File: src/rtl/z_result_unit_if.sv
// Beat stream from the Z capture stage to the 32-bit bus: valid/ready with a
// flag marking the ZHi beat.
interface z_result_unit_if;
  localparam int unsigned DATA_W = 32;

  logic              out_valid;
  logic              out_ready;
  logic [DATA_W-1:0] out_data;
  logic              out_hi;

  modport master (output out_valid, output out_data, output out_hi, input out_ready);
  modport slave  (input out_valid, input out_data, input out_hi, output out_ready);
endinterface

File: src/rtl/z_result_unit.sv
// Z capture stage: latches the 64-bit ALU result, updates HI/LO on wide ops,
// and drains ZLo (then ZHi for wide ops) onto the bus under valid/ready.
module z_result_unit (
  input  logic                    clock,
  input  logic                    clear,
  input  logic                    z_in,
  input  logic [63:0]             result,
  input  logic                    op_wide,
  z_result_unit_if.master         out_bus,
  output logic                    busy,
  output logic [31:0]             hi_q,
  output logic [31:0]             lo_q,
  output logic                    overrun
);

  localparam int unsigned RES_W = 64;
  localparam int unsigned BUS_W = 32;

  typedef enum logic [1:0] {
    ST_IDLE    = 2'd0,
    ST_SEND_LO = 2'd1,
    ST_SEND_HI = 2'd2
  } state_t;

  state_t             r_state;
  state_t             w_state_nxt;
  logic [BUS_W-1:0]   r_zhi;
  logic [BUS_W-1:0]   r_zlo;
  logic [BUS_W-1:0]   r_hi;
  logic [BUS_W-1:0]   r_lo;
  logic               r_wide;
  logic               r_overrun;
  logic               w_idle;
  logic               w_capture;

  assign w_idle    = (r_state == ST_IDLE);
  assign w_capture = z_in & w_idle;

  always_ff @(posedge clock or negedge clear) begin
    if (!clear) r_state <= ST_IDLE;
    else        r_state <= w_state_nxt;
  end

  always_comb begin
    w_state_nxt = r_state;
    case (r_state)
      ST_IDLE: begin
        if (z_in) w_state_nxt = ST_SEND_LO;
      end
      ST_SEND_LO: begin
        if (out_bus.out_ready) w_state_nxt = r_wide ? ST_SEND_HI : ST_IDLE;
      end
      ST_SEND_HI: begin
        if (out_bus.out_ready) w_state_nxt = ST_IDLE;
      end
      default: w_state_nxt = ST_IDLE;
    endcase
  end

  // Z and HI/LO load only from IDLE; a strobe while busy just flags overrun.
  always_ff @(posedge clock or negedge clear) begin
    if (!clear) begin
      r_zhi     <= '0;
      r_zlo     <= '0;
      r_hi      <= '0;
      r_lo      <= '0;
      r_wide    <= 1'b0;
      r_overrun <= 1'b0;
    end else begin
      if (w_capture) begin
        r_zhi  <= result[RES_W-1:BUS_W];
        r_zlo  <= result[BUS_W-1:0];
        r_wide <= op_wide;
        if (op_wide) begin
          r_hi <= result[RES_W-1:BUS_W];
          r_lo <= result[BUS_W-1:0];
        end
      end
      if (z_in && !w_idle) r_overrun <= 1'b1;
    end
  end

  // Bus outputs decode straight from state so reset drops them immediately.
  assign out_bus.out_valid = !w_idle;
  assign out_bus.out_hi    = (r_state == ST_SEND_HI);
  assign out_bus.out_data  = (r_state == ST_SEND_LO) ? r_zlo :
                             (r_state == ST_SEND_HI) ? r_zhi : '0;

  assign busy    = !w_idle;
  assign hi_q    = r_hi;
  assign lo_q    = r_lo;
  assign overrun = r_overrun;

endmodule

File: src/flat_wrapper.sv
// flat-port wrapper written by rule: the top's interface ports become plain ports
module z_result_unit_flat 
  (clock, clear, z_in, result, op_wide, busy, hi_q, lo_q, overrun, out_bus_out_valid, out_bus_out_data, out_bus_out_hi, out_bus_out_ready);
  z_result_unit_if out_bus_i ();
  input  logic clock;
  input  logic clear;
  input  logic z_in;
  input  logic [63:0] result;
  input  logic op_wide;
  output logic busy;
  output logic [31:0] hi_q;
  output logic [31:0] lo_q;
  output logic overrun;
  output wire logic [$bits(out_bus_i.out_valid)-1:0] out_bus_out_valid;
  output wire logic [$bits(out_bus_i.out_data)-1:0] out_bus_out_data;
  output wire logic [$bits(out_bus_i.out_hi)-1:0] out_bus_out_hi;
  input wire logic [$bits(out_bus_i.out_ready)-1:0] out_bus_out_ready;
  assign out_bus_out_valid = out_bus_i.out_valid;
  assign out_bus_out_data = out_bus_i.out_data;
  assign out_bus_out_hi = out_bus_i.out_hi;
  assign out_bus_i.out_ready = out_bus_out_ready;
  z_result_unit u_core (.clock(clock), .clear(clear), .z_in(z_in), .result(result), .op_wide(op_wide), .out_bus(out_bus_i), .busy(busy), .hi_q(hi_q), .lo_q(lo_q), .overrun(overrun));
endmodule
File: config.mk
export PLATFORM = asap7
export DESIGN_NAME = z_result_unit_flat
export DESIGN_NICKNAME = d
export VERILOG_FILES = /design/src/rtl/z_result_unit_if.sv /design/src/rtl/z_result_unit.sv /design/src/flat_wrapper.sv
export SDC_FILE = /design/constraint.sdc
export NUM_CORES = 1
export LEC_CHECK = 0
export BUFFER_PORTS_ARGS = -buffer_cell BUFx4_ASAP7_75t_R
export CAP_MARGIN = 15
export CORE_ASPECT_RATIO = 1.75
export CORE_MARGIN = 1.2
export CORE_UTILIZATION = 59
export CORNER = BC
export DETAILED_ROUTE_END_ITERATION = 10
export PLACE_DENSITY = 0.83
export SYNTH_ARGS = -nofsm -noshare
export SYNTH_HDL_FRONTEND = slang
export SYNTH_SLANG_ARGS = --single-unit
File: constraint.sdc
# times in ps, capacitances in fF
create_clock -name clock -period 329 [get_ports clock]
set_input_delay 98.7 -clock clock [delete_from_list [all_inputs] [get_ports clock]]
set_output_delay 98.7 -clock clock [all_outputs]
set_load 0.5 [all_outputs]
==> results of run 1 <==
==> per-layer routing <==
layer | up-vias | global-route usage [%] | wire (µm)
M6 | 0 | 0 | 0
M5 | 0 | 4.73 | 122
M4 | 124 | 3.49 | 185
M1 | 2184 | - | -
M7 | - | 0 | 0
M3 | 462 | 24.5 | 1050
M2 | 3298 | 21.3 | 579
==> sequential cells by signal (all words and copies together) (netlist names) <==
name	flops
u_core.lo_q	32
u_core.r_zhi	32
u_core.overrun	1
u_core.hi_q	32
u_core.r_wide	1
u_core.r_zlo	32
u_core.r_state	2
==> cells by family (layout without fill, tap and decap cells) <==
kind of cell / Yosys count / in the layout / share of synthesized area (%)
flops: 132 / 132 / 56.8
buf+inv: 105 / 284 / 9.09
compound gates: 165 / 165 / 20.4
other cells: 1 / 132 / 0.0497
simple gates: 135 / 135 / 13.6
==> layout by cell type, fill, tap and decap left out <==
cell         synthesis  routed
AO21x2             110     110
AND3x4               1       1
OAI22x1             32      32
INVx4                0       2
BUFx3                8      10
NAND2x1              3       3
AO21x1              19      19
BUFx8                0       3
NOR2x1              64      64
AND4x1               1       1
OAI21x1              2       2
BUFx10               0      16
BUFx4                0     170
OA21x2               2       2
DFFASRHQNx1        132     132
BUFx12               0       2
INVx1               69      69
AND2x2              64      64
BUFx6f              14       5
INVx5                0       4
NAND2x2              1       1
OR4x1                1       1
INVx3                0       3
TIEHIx1              1     132
==> final cells by class <==
class	count	area, µm²	area share [%]
multi-input cells	300	30.0	25.8
tie cells	132	5.77	4.96
clock buffers	22	4.36	3.75
flip-flops and latches	132	50.0	43.0
repair buffers	184	18.9	16.2
well taps	118	3.44	2.96
clock inverters	9	0.802	0.690
inverters	69	3.02	2.60
==> critical path: cells and delay by family (launching register included) <==
kind            cells  cell delay (ps)
simple gates        1               19
flops               1               53
compound gates      1               14
buf+inv             2               61
==> worst max-delay path by stage <==
stage	startpoint	endpoint	slack (ps)	depth (start not counted)
3_3_place_gp	u_core.r_state[0]	out_bus_out_data[10]	66	5
2_1_floorplan	u_core.r_state[1]	out_bus_out_data[10]	90	4
6_report	u_core.r_state[1]	out_bus_out_data[10]	11	4
3_5_place_dp	z_in	u_core.r_zhi[19]	59	6
4_1_cts	u_core.r_state[1]	out_bus_out_data[2]	5	4
5_1_grt	u_core.r_state[1]	out_bus_out_data[2]	5	4
==> synthesized netlist by cell type <==
cell and count:
AND4x1 1, BUFx3 8, INVx1 69, AND2x2 64
AO21x2 110, OAI22x1 32, DFFASRHQNx1 132, AND3x4 1
OAI21x1 2, BUFx6f 14, AO21x1 19, BUFx2 6
OA21x2 2, NOR2x1 64, BUFx4f 2, NAND2x1 3
OR4x1 1, BUFx12f 6, NAND2x2 1, TIEHIx1 1
==> power breakdown <==
group          switching [mW]  total [mW]  internal (mW)
Clock                   0.257       0.642          0.385
Sequential              0.195        1.21           1.02
Combinational           0.553        1.41          0.852
Total                    1.01        3.26           2.25
==> per-stage QoR <==
stage          area, µm²  hold WS (ps)  instances
2_1_floorplan       93.8          36.6        669
3_3_place_gp         111          39.1        933
3_5_place_dp         111          39.8        933
4_1_cts              116          40.5        965
5_1_grt              116          41.3        966
6_report             116          40.8        966
==> what timing repair did <==
item,in CTS,in global routing
endpoints found under the hold margin,0,0
hold buffers,0,0
setup buffers,1,1
gates resized for setup,1,0
endpoints found under the setup margin,24,12
==> impl_metrics.yaml, run 1 <==
floorplanning:
  fp.dieH_um: 18.6
  placeableCoreArea_um2: 146
  die_w_um: 11.6
  start_util_pct: 60.2
  ios: 169
  rows: 59
  design.die.area_um2: 216
synthesis:
  ys_ff_latch: 132
  synth_cell_types: 20
  ys_seq_area_share_pct: 56.8
  synthTopCellsByArea: "DFFASRHQNx1 57%, AO21x2 13%, AND2x2 6.4%, NOR2x1 6.4%, OAI22x1 5.3%"
  synth_area_um2: 88.1
  ys_warn_count: 1
  yosysTopAreaCell: "DFFASRHQNx1"
  synth_top_area_share_pct: 56.8
  synthCells: 538
  synth_area_per_cell_um2: 0.164
run:
  cap_violations: 0
timing:
  tightestPinTransition_ps: 161
  rsz0062_at_grt: "no"
  fin_tns_setup_ps: 0
  hold_viol: 0
  timing.fmax_mhz: 3140
  layout_setup_ws_ps: 10.9
  max-slew-margin-rel_pct: 49.6
  fin_crit_sh_pct: 96.7
  post-route-min-period_ps: 318
  drv_slew: 0
  finClkSkew_ps: 3.93
  setup_viol: 0
route:
  post_drt_via_cell_ratio: 6.28
  drc_errors: 0
  wl_per_cell_um: 2.00
  drtIter0Drc: 214
  dr_total_vias: 6068
  wirelength_um: 1930
  antenna_left: 0
  firstDrtPassIters: 4
place:
  gp_congestion: 0.592
  hpwl_um: 1430
  place_ws_ps: 59.3
  port_buffers: 168
final_layout:
  nets: 905
  n_fill_cell: 693
  antenna_cells: 0
  syn2layout_area_growth_pct: 32.0
  final_util_pct: 79.5
  layout-drive-gt1-share_pct: 46.3
grt:
  grt_usage_pct: 11.1
  grt_max_degree: 72
  overflow: 0
  grt_pass1_wl_um: 3070
  grt_pass1_vias: 6069
worst_setup_path:
  max_stage_delay_ps: 53
  cpMostUsedCell: "BUFx4"
  cp.required_ps: 230
  path_cells: "NAND2x1, BUFx4, OAI22x1, BUFx4"
  reg2reg_depth: 6
  cpMaxStageDelayCell: "DFFASRHQNx1"
  r2r-end: "u_core.r_zlo[22]"
  crit_type: "flip-flop to primary output"
  r2r_setup_slack_ps: 55
  end_kind: "primary output"
  r2r_start: "u_core.r_state[1]"
  cp_max_fo: 24
  start_kind: "flip-flop"
  critPathArrivalTime_ps: 219
power:
  power.density_nw_per_um2: 28000
  p_total_mw: 3.26
  leakage_nw: 54.8
  ir_worst_vdd_v: 0.00935
clock_tree:
  h-tree-depth: 4
  numCtsBuffers: 17
  worstSkewPairLatency_ps: 61
  path_clk_slew_ps: 11
  cts_tree: "built"
  cts_max_path_buffers: 2
  clockRootBuffer: "BUFx4"
  clock_sinks: 132
hold_path:
  hold_path_class: "flip-flop to flip-flop"
  hold_start: "u_core.r_wide"
  hold_path_end: "u_core.r_wide"
  whs_path_depth: 1
run_status:
  status: "finished, final reports clean"
No activity file was read; power rests on OpenSTA's default activity.
==> run 2, diff against run 1 <==
ABC_AREA = 0   (was default)
CORE_UTILIZATION = 55   (was 59)
PLACE_DENSITY = 0.78   (was 0.83)
clock period = 349 ps   (was 329 ps; I/O delays follow)
==> impl_metrics.yaml, run 2 (synthesis results as in run 1) <==
clock_tree:
  numCtsBuffers: 17
  path_clk_slew_ps: 11
  cts_hold_buffers: 0
  clock_sinks: 132
  h-tree-depth: 4
  cts_tree: "built"
  clockRootBuffer: "BUFx4"
  cts_max_path_buffers: 2
  worstSkewPairLatency_ps: 61
worst_setup_path:
  cp.required_ps: 244
  critPathArrivalTime_ps: 225
  cp-endpoint: "out_bus_out_data[22]"
  crit_type: "flip-flop to primary output"
  cp.depth: 5
  path_buf_inv: 3
  path_cells: "INVx1, NAND2x1, BUFx4f, OAI22x1, BUFx4"
  crit_path_start: "u_core.r_state[1]"
  max_stage_delay_ps: 46
  r2r_start: "u_core.r_state[0]"
  cp_max_fo: 27
  reg2reg_depth: 6
  crit_family: "buffers and inverters"
  r2r_setup_slack_ps: 107
  end_kind: "primary output"
  start_kind: "flip-flop"
  cpMaxStageDelayCell: "DFFASRHQNx1"
  r2r-end: "u_core.r_zlo[23]"
timing:
  setup_viol: 0
  max-slew-margin-rel_pct: 41.2
  rsz0062_at_grt: "no"
  timing.fmax_mhz: 3030
  post-route-min-period_ps: 330
  fin_crit_sh_pct: 94.6
  hold_viol: 0
  drv_slew: 0
  finClkSkew_ps: 3.61
  tightestPinTransition_ps: 188
  fin_tns_setup_ps: 0
power:
  power.density_nw_per_um2: 26000
  leakage_nw: 54.3
  ir_worst_vdd_v: 0.00818
  p_total_mw: 3.02
floorplanning:
  placeableCoreArea_um2: 157
  ios: 169
  start_util_pct: 56.3
  fp.dieH_um: 19.1
  rows: 61
  design.die.area_um2: 229
  die_w_um: 12.0
final_layout:
  nets: 907
  antenna_cells: 0
  final_util_pct: 74.2
  layout-drive-gt1-share_pct: 46.6
  final_common_cell: "BUFx4"
  syn2layout_area_growth_pct: 31.8
  design_area_um2: 116
  mostFrequentLayoutCells: "169 x BUFx4, 132 x DFFASRHQNx1, 132 x TIEHIx1, 110 x AO21x2, 69 x INVx1"
route:
  firstDrtPassIters: 4
  drc_errors: 0
  drtIter0Drc: 152
  wirelength_um: 1950
  post_drt_via_cell_ratio: 6.21
  dr_total_vias: 6033
  wl_per_cell_um: 2.00
  antenna_left: 0
run_status:
  status: "finished, final reports clean"
grt:
  grt_usage_pct: 10.6
  overflow: 0
  grt_pass1_wl_um: 3070
  grt_max_degree: 71
  grt_pass1_vias: 5948
run:
  cap_violations: 0
place:
  placed_cell_area_um2: 111
  port_buffers: 168
  hpwl_um: 1440
  gp_congestion: 0.580
hold_path:
  whs_path_depth: 1
  hold_path_class: "flip-flop to flip-flop"
## run 2: cell types whose count changed in the layout (fill, tap and decap cells not counted), moves of 2 or more
cell,before,now
BUFx12,2,0
BUFx2,0,2
BUFx8,3,0
INVx3,3,6
## run 2: through the flow
step	cells	hold slack [ps]	setup WS, ps
4_1_cts	968	39.5	0.782
2_1_floorplan	669	36.6	104
3_5_place_dp	937	38.8	59.4
5_1_grt	972	40.2	10.9
3_3_place_gp	937	37.9	63.5
6_report	972	39.6	19.0
## run 2: worst register-to-register path, stage delays in order, from the launching register on
cell,delay [ps]
DFFASRHQNx1,50
BUFx3,19
AND3x4,20
BUFx6f,21
BUFx6f,83
NOR2x1,19
AO21x2,14
## run 2: area by class of cell
type	count	area, µm²
Clock buffer	19	3.51
Clock inverter	12	1.02
Fill cell	808	40.4
Inverter	69	3.02
Multi-Input combinational cell	300	30.1
Sequential cell	132	50.0
Tap cell	122	3.56
Tie cell	132	5.77
Timing Repair Buffer	186	19.1
## run 2: metal layers
layer / share of wire (%) / vias up / global-route usage, % / wire [µm]
M6: 0 / 0 / 0 / 0
M7: 0 / - / 0 / 0
M4: 10 / 115 / 4.20 / 201
M3: 52 / 381 / 22.1 / 1010
M2: 31 / 3349 / 21.0 / 597
M1: - / 2188 / - / -
M5: 6.9 / 0 / 4.82 / 134
## run 2: worst min-delay path by stage
| stage | startpoint | end | slack (ps) |
|---|---|---|---|
| CTS | u_core.r_wide | u_core.r_wide | 39 |
| global placement | u_core.r_wide | u_core.r_wide | 38 |
| finish | u_core.r_wide | u_core.r_wide | 40 |
| detailed placement | u_core.r_wide | u_core.r_wide | 39 |
| global route | u_core.r_wide | u_core.r_wide | 40 |
| floorplan | u_core.r_wide | u_core.r_wide | 37 |
## run 2: repair_timing
| action | 4_1_cts | 5_1_grt |
|---|---|---|
| setup buffers | 0 | 4 |
| resized for setup | 3 | 0 |
| endpoints found under the setup margin | 25 | 25 |
## run 2: report_power, final
part	internal, mW	total, mW	switching (mW)
Sequential	0.957	1.15	0.189
Combinational	0.811	1.33	0.521
Clock	0.298	0.540	0.243
==> run 3, diff against run 2 <==
CORE_MARGIN = default   (was 1.2)
CORE_UTILIZATION = 59   (was 55)
PLACE_DENSITY = 0.83   (was 0.78)
SETUP_SLACK_MARGIN = 30.0   (was default)
clock period = 382 ps   (was 349 ps; I/O delays follow)
==> impl_metrics.yaml, run 3 (synthesis results as in run 1) <==
run_status:
  status: "finished, final reports clean"
clock_tree:
  path_clk_slew_ps: 11
  cts_tree: "built"
  cts_hold_buffers: 0
  numCtsBuffers: 17
  worstSkewPairLatency_ps: 61
  cts_max_path_buffers: 2
  postCtsSetupRepairBufs: 0
  h-tree-depth: 4
  clockRootBuffer: "BUFx4"
  cts_resized: 0
  clock_sinks: 132
route:
  wl_per_cell_um: 2.01
  drc_errors: 0
  antenna_left: 0
  drtIter0Drc: 174
  wirelength_um: 1930
  firstDrtPassIters: 4
  post_drt_via_cell_ratio: 6.24
  dr_total_vias: 5990
floorplanning:
  fp.dieH_um: 18.2
  ios: 169
  design.die.area_um2: 204
  rows: 59
  placeableCoreArea_um2: 146
  start_util_pct: 60.2
  die_w_um: 11.2
worst_setup_path:
  crit_path_start: "u_core.r_state[1]"
  cp_max_fo: 17
  r2r_start: "u_core.r_state[0]"
  critPathArrivalTime_ps: 230
  end_kind: "primary output"
  cp-endpoint: "out_bus_out_data[7]"
  reg2reg_depth: 4
  r2r-end: "u_core.r_zhi[1]"
  start_kind: "flip-flop"
  cp.required_ps: 267
  r2r_setup_slack_ps: 144
  crit_type: "flip-flop to primary output"
hold_path:
  hold_path_class: "flip-flop to flip-flop"
  hold_start: "u_core.r_wide"
timing:
  fin_tns_setup_ps: 0
  hold_viol: 0
  setup_viol: 0
  max-slew-margin-rel_pct: 29.2
  layout_setup_ws_ps: 37.8
  post-route-min-period_ps: 344
  drv_slew: 0
  tightestPinTransition_ps: 227
  timing.fmax_mhz: 2910
  finClkSkew_ps: 3.09
  rsz0062_at_grt: "yes"
  fin_crit_sh_pct: 90.1
place:
  port_buffers: 168
  gp_congestion: 0.569
  hpwl_um: 1410
  placed_cell_area_um2: 111
  place_ws_ps: 103
grt:
  grt_pass1_vias: 5916
  grt_pass1_wl_um: 2990
  overflow: 0
  grt_max_degree: 130
  grt_usage_pct: 11.7
final_layout:
  final_util_pct: 78.8
  n_fill_cell: 695
  design_area_um2: 115
  nets: 899
  syn2layout_area_growth_pct: 30.8
  mostFrequentLayoutCells: "169 x BUFx4, 132 x DFFASRHQNx1, 132 x TIEHIx1, 110 x AO21x2, 69 x INVx1"
  final_common_cell: "BUFx4"
  layout-drive-gt1-share_pct: 46.0
  antenna_cells: 0
run:
  cap_violations: 0
power:
  power.density_nw_per_um2: 23900
  ir_worst_vdd_v: 0.00707
  leakage_nw: 53.6
run 3: changes by cell type in the layout (fill, tap and decap cells not counted):
cell,previous run,this run
BUFx6f,6,1
BUFx3,11,8
BUFx24,0,1
BUFx4f,1,0
INVx3,6,7
INVx4,2,1
NAND2x1,2,3
NAND2x2,2,1
run 3: layout make-up:
class	instances	area, µm²	area share [%]
Clock buffer	19	3.51	3.05
Clock inverter	12	1.01	0.873
Inverter	69	3.02	2.62
Multi-Input combinational cell	300	30.0	26.0
Sequential cell	132	50.0	43.4
Tap cell	118	3.44	2.99
Tie cell	132	5.77	5.01
Timing Repair Buffer	178	18.4	16.0
run 3: per-layer routing:
layer | share of wire (%) | global-route usage, % | vias to the layer above | wire [µm]
M7 | 0 | 0 | - | 0
M6 | 0 | 0 | 0 | 0
M5 | 5.9 | 4.61 | 0 | 113
M4 | 10 | 4.47 | 108 | 199
M3 | 55 | 26.1 | 471 | 1060
M2 | 29 | 22.2 | 3239 | 557
M1 | - | - | 2172 | -
run 3: worst max-delay path: stages (launching register included):
cell and delay (ps):
DFFASRHQNx1 58, INVx1 15, NAND2x1 15, BUFx3 36
OAI22x1 15, BUFx4 21
run 3: where the power goes:
part / internal [mW] / switching, mW / total, mW
registers: 0.875 / 0.175 / 1.05
logic: 0.733 / 0.473 / 1.21
clock network: 0.272 / 0.222 / 0.494
run 3: metrics by stage:
| stage | hold WS [ps] | std cells | power (mW) |
|---|---|---|---|
| global placement | 39.1 | 929 | 2.24 |
| finish | 39.9 | 960 | 2.75 |
| global route | 41.2 | 960 | 2.82 |
| detailed placement | 40.0 | 929 | 2.26 |
| CTS | 40.2 | 960 | 2.75 |
| floorplan | 36.6 | 669 | 1.84 |
run 3: worst min path at each step:
stage | endpoint | slack (ps) | depth (start not counted)
6_report | u_core.r_wide | 40 | 1
5_1_grt | u_core.r_wide | 41 | 1
4_1_cts | u_core.r_wide | 40 | 1
3_5_place_dp | u_core.r_wide | 40 | 1
3_3_place_gp | u_core.r_wide | 39 | 1
2_1_floorplan | u_core.r_wide | 37 | 1
